--- src/rtl/fetch_pkg.sv ---
// fetch_pkg: shared definitions for the fetch stage and the control logic
// that consumes its instructions.
//   - opcode constants (instr[15:11])
//   - canonical NOP instruction word
//   - fetch FSM state encoding
//   - opcode extraction helper
package fetch_pkg;

  // Opcodes in instr[15:11], shared with the control stage.
  localparam logic [4:0] OPC_HALT = 5'b00000;
  localparam logic [4:0] OPC_NOP  = 5'b00001;
  localparam logic [4:0] OPC_BEQ  = 5'b10000;
  localparam logic [4:0] OPC_BNE  = 5'b10001;
  localparam logic [4:0] OPC_J    = 5'b11000;
  localparam logic [4:0] OPC_JAL  = 5'b11001;
  localparam logic [4:0] OPC_JR   = 5'b11010;
  localparam logic [4:0] OPC_JALR = 5'b11011;

  // NOP with all operand fields zero.
  localparam logic [15:0] NOP_INSTR = 16'h0800;

  // Fetch FSM: ISSUE sends a request, WAIT holds until the read returns,
  // HALTED parks after a HALT has been buffered.
  typedef enum logic [1:0] {
    FS_ISSUE  = 2'd0,
    FS_WAIT   = 2'd1,
    FS_HALTED = 2'd2
  } fetch_state_e;

  function automatic logic [4:0] opcode_of(input logic [15:0] instr);
    return instr[15:11];
  endfunction

endpackage

--- src/rtl/fetch_buf.sv ---
// fetch_buf: single-entry valid/ready holding register.
// Used as the fetch output buffer and later as the IF/ID pipeline register.
//   clk, rst   : clock, synchronous active-high reset
//   fill       : load fill_data/fill_tag and mark valid
//   flush      : drop the entry (wins over fill and drain)
//   drain      : consumer ready; a transfer is valid & drain
//   valid/data/tag : held entry, stable while valid & !drain
//   free       : entry can accept a fill this cycle (empty or draining)
module fetch_buf #(
  parameter int DATA_W = 16,
  parameter int TAG_W  = 16
) (
  input  logic              clk,
  input  logic              rst,
  input  logic              fill,
  input  logic              flush,
  input  logic              drain,
  input  logic [DATA_W-1:0] fill_data,
  input  logic [TAG_W-1:0]  fill_tag,
  output logic              valid,
  output logic [DATA_W-1:0] data,
  output logic [TAG_W-1:0]  tag,
  output logic              free
);

  assign free = ~valid | drain;

  // NOTE: sequential state uses non-blocking assignments so every register
  // samples the pre-edge values, independent of statement order.
  // NOTE: the payload registers are reset as well as valid, so the outputs
  // read as zero after reset rather than as leftover data.
  always_ff @(posedge clk) begin
    if (rst) begin
      valid <= 1'b0;
      data  <= '0;
      tag   <= '0;
    end else if (flush) begin
      valid <= 1'b0;
    end else if (fill) begin
      // A fill during a transfer overwrites the entry and stays valid.
      valid <= 1'b1;
      data  <= fill_data;
      tag   <= fill_tag;
    end else if (drain) begin
      valid <= 1'b0;
    end
  end

endmodule

--- src/rtl/fetch_stage.sv ---
// fetch_stage: instruction fetch. Owns the PC, issues one outstanding read
// at a time to instruction memory, and buffers the returned instruction
// (with its PC+2) for decode through a valid/ready handshake.
//   clk, rst          : clock, synchronous active-high reset
//   imem_req/addr     : one-cycle read request and its address
//   imem_ack/rdata    : read data return, at least one cycle after request
//   redirect_valid/pc : PC change from execute (highest priority)
//   if_valid/instr/pc_plus2, dec_ready : output handshake to decode
//   halted            : a HALT has been buffered and fetch is parked
//   err               : pulse on an ack with no request outstanding
module fetch_stage
  import fetch_pkg::*;
#(
  parameter int              PC_W     = 16,
  parameter logic [PC_W-1:0] RESET_PC = '0,
  parameter logic [4:0]      OP_HALT  = OPC_HALT
) (
  input  logic            clk,
  input  logic            rst,
  output logic            imem_req,
  output logic [PC_W-1:0] imem_addr,
  input  logic            imem_ack,
  input  logic [15:0]     imem_rdata,
  input  logic            redirect_valid,
  input  logic [PC_W-1:0] redirect_pc,
  output logic            if_valid,
  input  logic            dec_ready,
  output logic [15:0]     if_instr,
  output logic [PC_W-1:0] if_pc_plus2,
  output logic            halted,
  output logic            err
);

  fetch_state_e    state, state_n;
  logic [PC_W-1:0] pc, pc_n, pc_plus2;
  logic            squash, squash_n;
  logic            halted_n;
  logic            buf_fill, buf_flush, buf_free;

  // Wraps modulo 2^PC_W.
  assign pc_plus2  = pc + PC_W'(2);
  assign imem_addr = pc;

  always_ff @(posedge clk) begin
    if (rst) begin
      state  <= FS_ISSUE;
      pc     <= RESET_PC;
      squash <= 1'b0;
      halted <= 1'b0;
    end else begin
      state  <= state_n;
      pc     <= pc_n;
      squash <= squash_n;
      halted <= halted_n;
    end
  end

  // NOTE: every signal driven here gets a default first, so no path through
  // the case statement leaves one unassigned and no latch is inferred.
  always_comb begin
    state_n   = state;
    pc_n      = pc;
    squash_n  = squash;
    halted_n  = halted;
    buf_fill  = 1'b0;
    buf_flush = 1'b0;
    imem_req  = 1'b0;
    err       = 1'b0;

    // Redirect overrides everything: new PC, buffer flushed, halt cleared.
    if (redirect_valid) begin
      pc_n      = redirect_pc;
      buf_flush = 1'b1;
      halted_n  = 1'b0;
    end

    case (state)
      FS_ISSUE: begin
        err = imem_ack;
        if (!redirect_valid && buf_free) begin
          imem_req = 1'b1;
          state_n  = FS_WAIT;
        end
      end
      FS_WAIT: begin
        if (imem_ack) begin
          state_n  = FS_ISSUE;
          squash_n = 1'b0;
          // Data belonging to a redirected-away path is dropped.
          if (!redirect_valid && !squash) begin
            buf_fill = 1'b1;
            pc_n     = pc_plus2;
            if (opcode_of(imem_rdata) == OP_HALT) begin
              halted_n = 1'b1;
              state_n  = FS_HALTED;
            end
          end
        end else if (redirect_valid) begin
          // The read is still in flight; remember to drop its data.
          squash_n = 1'b1;
        end
      end
      FS_HALTED: begin
        err = imem_ack;
        if (redirect_valid) state_n = FS_ISSUE;
      end
      default: state_n = FS_ISSUE;
    endcase

    if (rst) begin
      imem_req = 1'b0;
      err      = 1'b0;
    end
  end

  fetch_buf #(
    .DATA_W (16),
    .TAG_W  (PC_W)
  ) u_buf (
    .clk       (clk),
    .rst       (rst),
    .fill      (buf_fill),
    .flush     (buf_flush),
    .drain     (dec_ready),
    .fill_data (imem_rdata),
    .fill_tag  (pc_plus2),
    .valid     (if_valid),
    .data      (if_instr),
    .tag       (if_pc_plus2),
    .free      (buf_free)
  );

endmodule

--- config.mk ---
export PLATFORM = asap7
export DESIGN_NAME = fetch_stage
export DESIGN_NICKNAME = d
export VERILOG_FILES = /design/src/rtl/fetch_pkg.sv /design/src/rtl/fetch_buf.sv /design/src/rtl/fetch_stage.sv
export SDC_FILE = /design/constraint.sdc
export NUM_CORES = 1
export LEC_CHECK = 0
export BUFFER_PORTS_ARGS = -buffer_cell BUFx2_ASAP7_75t_R
export CORE_ASPECT_RATIO = 0.9
export CORE_MARGIN = 1
export CORE_UTILIZATION = 50
export CORNER = WC
export DETAILED_ROUTE_END_ITERATION = 16
export PLACE_DENSITY = 0.78
export SLEW_MARGIN = 40
export SYNTH_ARGS = -nofsm -noshare
export SYNTH_HDL_FRONTEND = slang
export SYNTH_SLANG_ARGS = --single-unit
export TNS_END_PERCENT = 10
--- constraint.sdc ---
# times in ps, capacitances in fF
create_clock -name clk -period 970 [get_ports clk]
set_input_delay 97 -clock clk [delete_from_list [all_inputs] [get_ports clk]]
set_output_delay 97 -clock clk [all_outputs]
set_load 3 [all_outputs]
==> flow_summary_export.csv, run 1 <==
group,metric,value,unit
sta,tns,0,ps
critical_path,worstSetupEndpoint,"imem_addr[7]",
floorplan,die_w,11.6,µm
routing,via_per_inst,6.77,
synthesis,ys_seq_area_share,37.2,%
global_route,grt_max_degree,45,
clock_network,numCtsBuffers,5,
routing,wl_per_cell,1.83,µm
status,outcome,"finished clean",
global_route,grt.total_usage,8.05,%
sta,max_slew_margin,44.3,%
worst_hold_path,hold_depth,3,
clock_network,cts_setup_buffers,0,
place,gp_congestion,0.516,
layout,nNetsFinal,417,
layout,register_area,15.5,µm²
layout,drive_gt1_share,42.8,%
global_route,grt_pass1_vias,2940,
sta,fin_skew,9.09,ps
critical_path,cp-startpoint,"state[1]",
critical_path,r2r_end,"imem_addr[7]",
clock_network,ctsHtreeMaxLevel,2,
power_and_ir_drop,power.leakage,0.579,µW
sta,setup_viol,0,
synthesis,ys_types,34,
synthesis,avgSynthCellArea,0.123,µm²
layout,n_antenna_cell,0,
clock_network,cts.sinks,53,
routing,wl_m3,374,µm
critical_path,crit_fanout,33,
place,post-dp-hpwl,612,µm
clock_network,cts_buffer_depth,2,
routing,firstDrtPassIters,4,
clock_network,cts_tree,"built",
synthesis,synth_cells,339,
floorplan,core_area,80.0,µm²
routing,drc,0,
routing,drt_iter0_drc,98,
worst_hold_path,hold_path.class,"input pin to flip-flop",
sta,slew_viol_final,0,
power_and_ir_drop,irDropWorstVdd,819,µV
routing,wl_m2,325,µm
critical_path,rr_startpoint,"state[1]",
power_and_ir_drop,power,96.3,µW
synthesis,synth_seq_cells,53,
synthesis,async_flop_share,0,%
routing,wl,810,µm
sta,finalCritPeriodShare,51.1,%
layout,multiInputGateArea,18.8,µm²
floorplan,initial_core_util,51.9,%
clock_network,clock_latency,87,ps
critical_path,r2r_slack,475,ps
global_route,grt_pass1_wl,1300,µm
global_route,grt-ovfl-total,0,
routing,m4_length,70,µm
layout,filler_cell_count,451,
critical_path,startpoint_type,"flip-flop",
synthesis,yosysWarnings,1,
clock_network,root_buffer,"BUFx2",
sta,fin_crit,495,ps
sta,hold_viol,0,
routing,ant_nets,0,
power_and_ir_drop,p_per_area,2100,mW/mm²
critical_path,criticalPathCategory,"flip-flop to flip-flop",
synthesis,synth_ff_type,"DFFHQNx1",
floorplan,rows,31,
critical_path,end_kind,"flip-flop",
clock_network,cts_hold_buf,0,
worst_hold_path,holdCritStartpoint,"redirect_pc[1]",
synthesis,synth.cell_area,41.5,µm²
run,drv_cap,0,
clock_network,ctsResizeCount,0,
sta,worst_slew_pin_slew,178,ps
floorplan,die_h,10.6,µm
floorplan,io_pins,89,
clock_network,path_clk_slew,74,ps
sta,rsz0062_at_grt,"false",
floorplan,die_area,124,µm²
routing,num_vias,2997,
critical_path,reg2reg_depth,5,
critical_path,crit_arrival,560,ps
sta,fmax,2020,MHz
layout,syn_to_final_growth,10.4,%
synthesis,synth_nets,376,
critical_path,required,1035,ps
place,io_buffers,88,
[metrics by stage]
step | cells | worst slack, ps | utilization [%] | cell area (µm²) | hold slack, ps
2_1_floorplan | 339 | 575 | - | 41.5 | 93.1
3_3_place_gp | 435 | 375 | 56.4 | 45.1 | 94.5
3_5_place_dp | 435 | 406 | 56.4 | 45.2 | 96.4
4_1_cts | 443 | 470 | 57.3 | 45.9 | 27.4
5_1_grt | 443 | 452 | 57.3 | 45.9 | 25.0
6_report | 443 | 475 | 57.3 | 45.9 | 27.6
[state kept, by name (all words and copies together) (netlist names)]
| name | cells |
|---|---|
| state | 2 |
| halted | 1 |
| u_buf.tag | 16 |
| imem_addr | 16 |
| squash | 1 |
| u_buf.valid | 1 |
| u_buf.data | 16 |
[worst max-delay path, stage by stage, from the launching register on]
cell,delay (ps)
DFFHQNx1,116
INVx1,27
OR4x1,117
BUFx2,113
OR3x1,76
AOI21x1,20
[per-layer routing]
| layer | vias to the layer above | share of wire (%) | track usage (%) |
|---|---|---|---|
| M1 | 1189 | - | - |
| M2 | 1580 | 40 | 17.7 |
| M3 | 174 | 46 | 15.9 |
| M4 | 54 | 8.6 | 2.93 |
| M5 | 0 | 4.9 | 2.74 |
| M6 | 0 | 0 | 0 |
| M7 | - | 0 | 0 |
[synth_stat cells (3+ instances only)]
cell type | instances | area (µm²)
NOR2x1 | 19 | 1.66
OR2x2 | 17 | 1.49
OR3x1 | 11 | 0.962
OA211x2 | 21 | 2.45
AND2x2 | 7 | 0.612
BUFx6f | 7 | 1.02
AOI211x1 | 8 | 1.40
AND4x1 | 3 | 0.306
OR4x1 | 6 | 0.612
BUFx2 | 41 | 2.99
AO21x1 | 3 | 0.262
AND5x1 | 3 | 0.350
XNOR2x2 | 4 | 0.642
OA21x2 | 8 | 0.816
DFFHQNx1 | 53 | 15.5
NAND2x1 | 17 | 1.49
BUFx3 | 5 | 0.437
AO32x1 | 16 | 1.87
AND3x1 | 8 | 0.700
INVx1 | 55 | 2.41
AOI21x1 | 7 | 0.816
AO22x1 | 5 | 0.656
[cells in the final DEF, fill, tap and decap left out, types with 11 or more instances in the layout]
master / count
DFFHQNx1: 53
OR3x1: 11
BUFx2: 94
INVx1: 54
NOR2x1: 19
NAND2x1: 17
AO32x1: 16
OR2x2: 17
OA211x2: 21
[layout make-up]
| cell class | instances | area share (%) |
|---|---|---|
| Multi-Input combinational cell | 174 | 40.9 |
| Sequential cell | 53 | 33.7 |
| Timing Repair Buffer | 90 | 14.3 |
| Inverter | 56 | 5.53 |
| Tap cell | 62 | 3.94 |
| Clock buffer | 6 | 1.24 |
| Clock inverter | 2 | 0.318 |
[power by group]
| part | switching [µW] | internal [µW] | total, µW |
|---|---|---|---|
| Combinational | 8.43 | 7.49 | 16.3 |
| Sequential | 2.05 | 53.3 | 55.5 |
| Clock | 16.1 | 8.37 | 24.5 |
[worst min-delay path by stage]
stage	to	slack [ps]
after global placement	u_buf.tag[14]	95
final	imem_addr[1]	28
after global routing	imem_addr[1]	25
after CTS	imem_addr[1]	27
after detailed placement	u_buf.tag[14]	96
after floorplan	squash	93
[cell families (layout without fill, tap and decap cells)]
kind of cell	Yosys count	count (layout)	share of synthesized area (%)
buffers and inverters	112	154	17.6
XOR/XNOR	4	4	1.54
AO/OA/AOI/OAI	76	76	23.0
AND/OR/NAND/NOR	94	94	20.6
flip-flops	53	53	37.2
Note: power is estimated with default switching activity, not from simulation.
==> inputs of run 2 (changes only) <==
==> constraint.sdc (replaced) <==
# times in ps, capacitances in fF
create_clock -name clk -period 480 [get_ports clk]
set_input_delay 48 -clock clk [delete_from_list [all_inputs] [get_ports clk]]
set_output_delay 48 -clock clk [all_outputs]
set_load 3 [all_outputs]
==> run 2 against run 1 <==
Against the previous run: die area is the same; non-clock buffer count grew 21; design area grew 3.3%; final cell count grew 4.7%; global-route usage grew 0.31 points; via count grew 3.3%; clock-buffer cell count is the same; routed wire length grew 2.5%; register-to-register slack lost 410 ps; first-iteration DRC count grew 13%; worst hold slack lost 24 ps.
==> flow_summary_export.csv, run 2 (synthesis results as in run 1) <==
group,metric,value,unit
power_and_ir_drop,p_switching,55.0,µW
sta,tns,0,ps
global_route,grt_pass1_wl,1350,µm
place,gp_congestion,0.524,
layout,filler_cell_count,436,
critical_path,rr_startpoint,"imem_addr[4]",
global_route,grt_pass1_vias,3004,
clock_network,ctsHtreeMaxLevel,2,
layout,finish.utilization,59.2,%
worst_hold_path,holdCritStartpoint,"redirect_pc[1]",
clock_network,clock_latency,90,ps
clock_network,cts.sinks,53,
power_and_ir_drop,swShare,27.9,%
power_and_ir_drop,power.leakage,0.603,µW
clock_network,path_clk_slew,77,ps
routing,ant_nets,0,
layout,drive_gt1_share,45.8,%
clock_network,ctsResizeCount,0,
critical_path,crit_arrival,481,ps
worst_hold_path,holdPathEnd,"imem_addr[1]",
critical_path,path_buf_inv,0,
critical_path,slowest_delay,122,ps
sta,finalCritPeriodShare,85.9,%
sta,hold_viol,0,
routing,via_per_inst,6.67,
power_and_ir_drop,power,197,µW
sta,fin_crit,412,ps
power_and_ir_drop,pwr-share-seq,56.7,%
floorplan,die_area,124,µm²
clock_network,cts_buffer_depth,2,
critical_path,end_kind,"flip-flop",
critical_path,startpoint_type,"flip-flop",
sta,whs,3.29,ps
routing,drt_iter0_drc,111,
critical_path,criticalPathCategory,"flip-flop to flip-flop",
critical_path,critical_path.top_delay_family,"simple AND/OR/NAND/NOR gates",
sta,fmax,2430,MHz
floorplan,die_h,10.6,µm
worst_hold_path,hold_path.class,"input pin to flip-flop",
critical_path,crit_fanout,8,
power_and_ir_drop,internal_power,141,µW
routing,drc,0,
layout,nNetsFinal,438,
floorplan,io_pins,89,
critical_path,reg2reg_depth,4,
clock_network,root_buffer,"BUFx2",
layout,syn_to_final_growth,14.1,%
sta,setup_viol,0,
routing,wl,830,µm
floorplan,initial_core_util,51.9,%
critical_path,r2r_slack,68,ps
clock_network,numCtsBuffers,5,
floorplan,core_area,80.0,µm²
critical_path,cp_cell_sequence,"OR4x1 -> NOR2x1 -> AND5x1 -> AO221x2",
global_route,grt.total_usage,8.35,%
sta,worst_slew_pin_slew,144,ps
sta,rsz0062_at_grt,"false",
critical_path,cp-startpoint,"imem_addr[4]",
floorplan,die_w,11.6,µm
critical_path,required,549,ps
worst_hold_path,hold_depth,4,
global_route,grt_max_degree,31,
sta,fin_skew,11.1,ps
floorplan,rows,31,
critical_path,worst_path_max_delay_cell,"DFFHQNx1",
power_and_ir_drop,irDropWorstVdd,1310,µV
run,drv_cap,0,
global_route,grt-ovfl-total,0,
place,post-dp-hpwl,627,µm
routing,firstDrtPassIters,4,
layout,mostFrequentLayoutCell,"BUFx2",
power_and_ir_drop,p_per_area,4150,mW/mm²
power_and_ir_drop,power_frac_comb,17.8,%
critical_path,r2r_end,"imem_addr[11]",
layout,n_antenna_cell,0,
layout,mostFrequentLayoutCells,"BUFx2 (114), INVx1 (54), DFFHQNx1 (53)",
clock_network,cts_tree,"built",
place,io_buffers,88,
sta,max_slew_margin,54.9,%
sta,slew_viol_final,0,
routing,num_vias,3095,
power_and_ir_drop,clkPwrFrac,25.5,%
status,outcome,"finished clean",
routing,wl_per_cell,1.79,µm
-- run 2: worst max path at each step --
| stage | to | slack, ps | cells after the start |
|---|---|---|---|
| floorplan | imem_addr[11] | 101 | 5 |
| global placement | u_buf.tag[11] | 96 | 4 |
| detailed placement | imem_addr[11] | 85 | 4 |
| CTS | imem_addr[11] | 72 | 4 |
| global route | u_buf.tag[12] | 59 | 5 |
| finish | imem_addr[11] | 68 | 4 |
-- run 2: power by group through the flow --
stage / registers (µW) / logic [µW] / clock network (µW)
3_3_place_gp: 116 / 33.5 / 0
2_1_floorplan: 115 / 27.8 / 0
6_report: 112 / 35.0 / 50.2
4_1_cts: 112 / 34.9 / 50.8
5_1_grt: 112 / 36.9 / 53.9
3_5_place_dp: 116 / 33.8 / 0
-- run 2: worst reg2reg max path: cells and delay by family, from the launching register on --
kind,cells,stage delay (ps)
flip-flops,1,122
AO/OA/AOI/OAI,1,36
AND/OR/NAND/NOR,3,235
-- run 2: layout make-up --
class                   count  area [µm²]  area share [%]
repair buffers            111        8.12            17.1
multi-input cells         174        18.8            39.6
inverters                  56        2.52            5.32
clock inverters             2       0.146           0.308
flip-flops and latches     53        15.5            32.6
clock buffers               6       0.569            1.20
well taps                  62        1.81            3.81
-- run 2: layer usage --
| layer | GRT usage (%) | vias to the layer above | routed length (µm) | part of all wire, % |
|---|---|---|---|---|
| M1 | - | 1231 | - | - |
| M3 | 16.4 | 194 | 385 | 46 |
| M6 | 0 | 0 | 0 | 0 |
| M7 | 0 | - | 0 | 0 |
| M5 | 3.01 | 0 | 43 | 5.2 |
| M4 | 2.87 | 54 | 78 | 9.4 |
| M2 | 18.5 | 1616 | 323 | 39 |
-- run 2: stage by stage --
| stage | instance area (µm²) | setup WS (ps) | cells |
|---|---|---|---|
| after floorplan | 41.5 | 101 | 339 |
| after global placement | 45.7 | 95.8 | 443 |
| after detailed placement | 45.7 | 85.2 | 443 |
| after CTS | 47.2 | 72.3 | 461 |
| after global routing | 47.4 | 58.6 | 464 |
| final | 47.4 | 67.8 | 464 |
-- run 2: repair_timing --
item                      in CTS  in global routing
hold buffers                  10                  3
setup buffers                  0                  0
hold endpoints to repair       9                  4
==> inputs of run 3 (changes only) <==
==> constraint.sdc (replaced) <==
# times in ps, capacitances in fF
create_clock -name clk -period 480 [get_ports clk]
set_input_delay 48 -clock clk [delete_from_list [all_inputs] [get_ports clk]]
set_output_delay 48 -clock clk [all_outputs]
set_load 1 [all_outputs]
==> run 3 against run 2 <==
Against the previous run: worst hold slack worse by 0.55 ps; critical endpoint unchanged; combinational power fell by 8.9%; highest routed layer unchanged; clock skew decreased by 0.33 ps; core utilization is 0.16 points higher.
==> flow_summary_export.csv, run 3 (synthesis results as in run 1) <==
group,metric,value,unit
routing,drc,0,
critical_path,critical_path.top_delay_family,"simple AND/OR/NAND/NOR gates",
sta,tns,0,ps
clock_network,clock_latency,89,ps
sta,fin_crit,414,ps
routing,ant_nets,0,
layout,nNetsFinal,439,
critical_path,worst_path_max_delay_cell,"DFFHQNx1",
global_route,grt-ovfl-total,0,
clock_network,cts_tree,"built",
power_and_ir_drop,p_per_area,4120,mW/mm²
global_route,grt_pass1_wl,1330,µm
sta,fin_skew,10.7,ps
power_and_ir_drop,power.leakage,0.605,µW
floorplan,rows,31,
place,place_inst,443,
worst_hold_path,hold_path.class,"input pin to flip-flop",
layout,drive_gt1_share,45.9,%
sta,max_slew_margin,54.5,%
sta,worst_slew_pin_slew,146,ps
clock_network,ctsHtreeMaxLevel,2,
clock_network,cts.sinks,53,
routing,drt_iter0_drc,99,
critical_path,criticalPathCategory,"flip-flop to flip-flop",
routing,wl,828,µm
routing,m4_length,73,µm
critical_path,crit_fanout,8,
global_route,grt_pass1_vias,2981,
run,drv_cap,0,
place,gp_congestion,0.520,
routing,num_vias,3055,
critical_path,required,547,ps
sta,slew_viol_final,0,
critical_path,startpoint_type,"flip-flop",
clock_network,cts_buffer_depth,2,
floorplan,die_area,124,µm²
global_route,grt.total_usage,8.20,%
sta,hold_viol,0,
layout,final_cells,465,
layout,n_antenna_cell,0,
critical_path,path_buf_inv,0,
clock_network,path_clk_slew,77,ps
floorplan,initial_core_util,51.9,%
routing,wl_per_cell,1.78,µm
place,post-place-ws,84.2,ps
sta,finalCritPeriodShare,86.2,%
sta,setup_viol,0,
critical_path,slowest_delay,123,ps
sta,setup_ws,66.1,ps
status,outcome,"finished clean",
floorplan,die_h,10.6,µm
place,post-dp-hpwl,631,µm
power_and_ir_drop,irDropWorstVdd,1310,µV
clock_network,root_buffer,"BUFx2",
layout,syn_to_final_growth,14.4,%
routing,firstDrtPassIters,4,
routing,via_per_inst,6.57,
power_and_ir_drop,power,196,µW
place,io_buffers,88,
critical_path,cp_cell_sequence,"OR4x1 -> NOR2x1 -> AND5x1 -> AO221x2",
floorplan,die_w,11.6,µm
layout,mostFrequentLayoutCells,"BUFx2 (115), INVx1 (54), DFFHQNx1 (53)",
critical_path,end_kind,"flip-flop",
routing,wl_m2,319,µm
layout,mostFrequentLayoutCell,"BUFx2",
clock_network,cts_setup_buffers,0,
global_route,grt_max_degree,30,
floorplan,io_pins,89,
sta,fmax,2420,MHz
critical_path,crit_arrival,481,ps
sta,rsz0062_at_grt,"false",
routing,wl_m3,389,µm
floorplan,core_area,80.0,µm²
clock_network,numCtsBuffers,5,
==> run 3: cell count changes in the layout (fill, tap and decap cells not counted) <==
| cell | before | now |
|---|---|---|
| BUFx2 | 114 | 115 |
| INVx5 | 1 | 3 |
| INVx3 | 2 | 0 |
==> run 3: report_power, final <==
group          leakage [µW]  switching (µW)  internal (µW)  total, µW
sequential            0.139            3.74            108        112
clock                0.0125            34.2           17.9       52.1
combinational         0.454            14.9           16.5       31.9
==> run 3: layout make-up <==
type / count / area, µm²
sequential: 53 / 15.5
clock inverter: 2 / 0.204
tap: 62 / 1.81
inverter: 56 / 2.52
timing repair buffer: 112 / 8.19
clock buffer: 6 / 0.569
fill: 446 / 32.5
multi-input combinational: 174 / 18.8
==> run 3: path summary, 6_finish.rpt <==
check        depth (start not counted)  slack (ps)      startpoint             to
max                                  4          66    imem_addr[4]  imem_addr[11]
min                                  4           3  redirect_pc[1]   imem_addr[1]
max reg2reg                          4          66    imem_addr[4]  imem_addr[11]
min reg2reg                          2          94   u_buf.tag[14]  u_buf.tag[14]
==> run 3: repair_timing <==
action / in CTS / in global routing
resized for setup: 0 / 0
hold endpoints to repair: 12 / 4
hold buffers: 11 / 3
==> run 3: tightest hold or removal path, cell delays in order <==
cell and delay [ps]:
BUFx2 23, BUFx2 27, AOI22x1 14, AOI21x1 13
==> run 3: metal layers <==
| metal | GRT usage [%] | share of wire (%) | up-vias |
|---|---|---|---|
| M7 | 0 | 0 | - |
| M4 | 3.12 | 8.8 | 52 |
| M5 | 3.08 | 5.6 | 0 |
| M3 | 16.1 | 47 | 170 |
| M2 | 17.8 | 39 | 1600 |
| M6 | 0 | 0 | 0 |
| M1 | - | - | 1233 |
==> run 3: stage by stage <==
step	hold slack, ps	area [µm²]	util, %
after CTS	0.670	47.3	59.1
after detailed placement	86.9	45.7	57.2
after global routing	0.444	47.5	59.4
final	2.74	47.5	59.4
after floorplan	52.2	41.5	-
after global placement	86.6	45.7	57.2
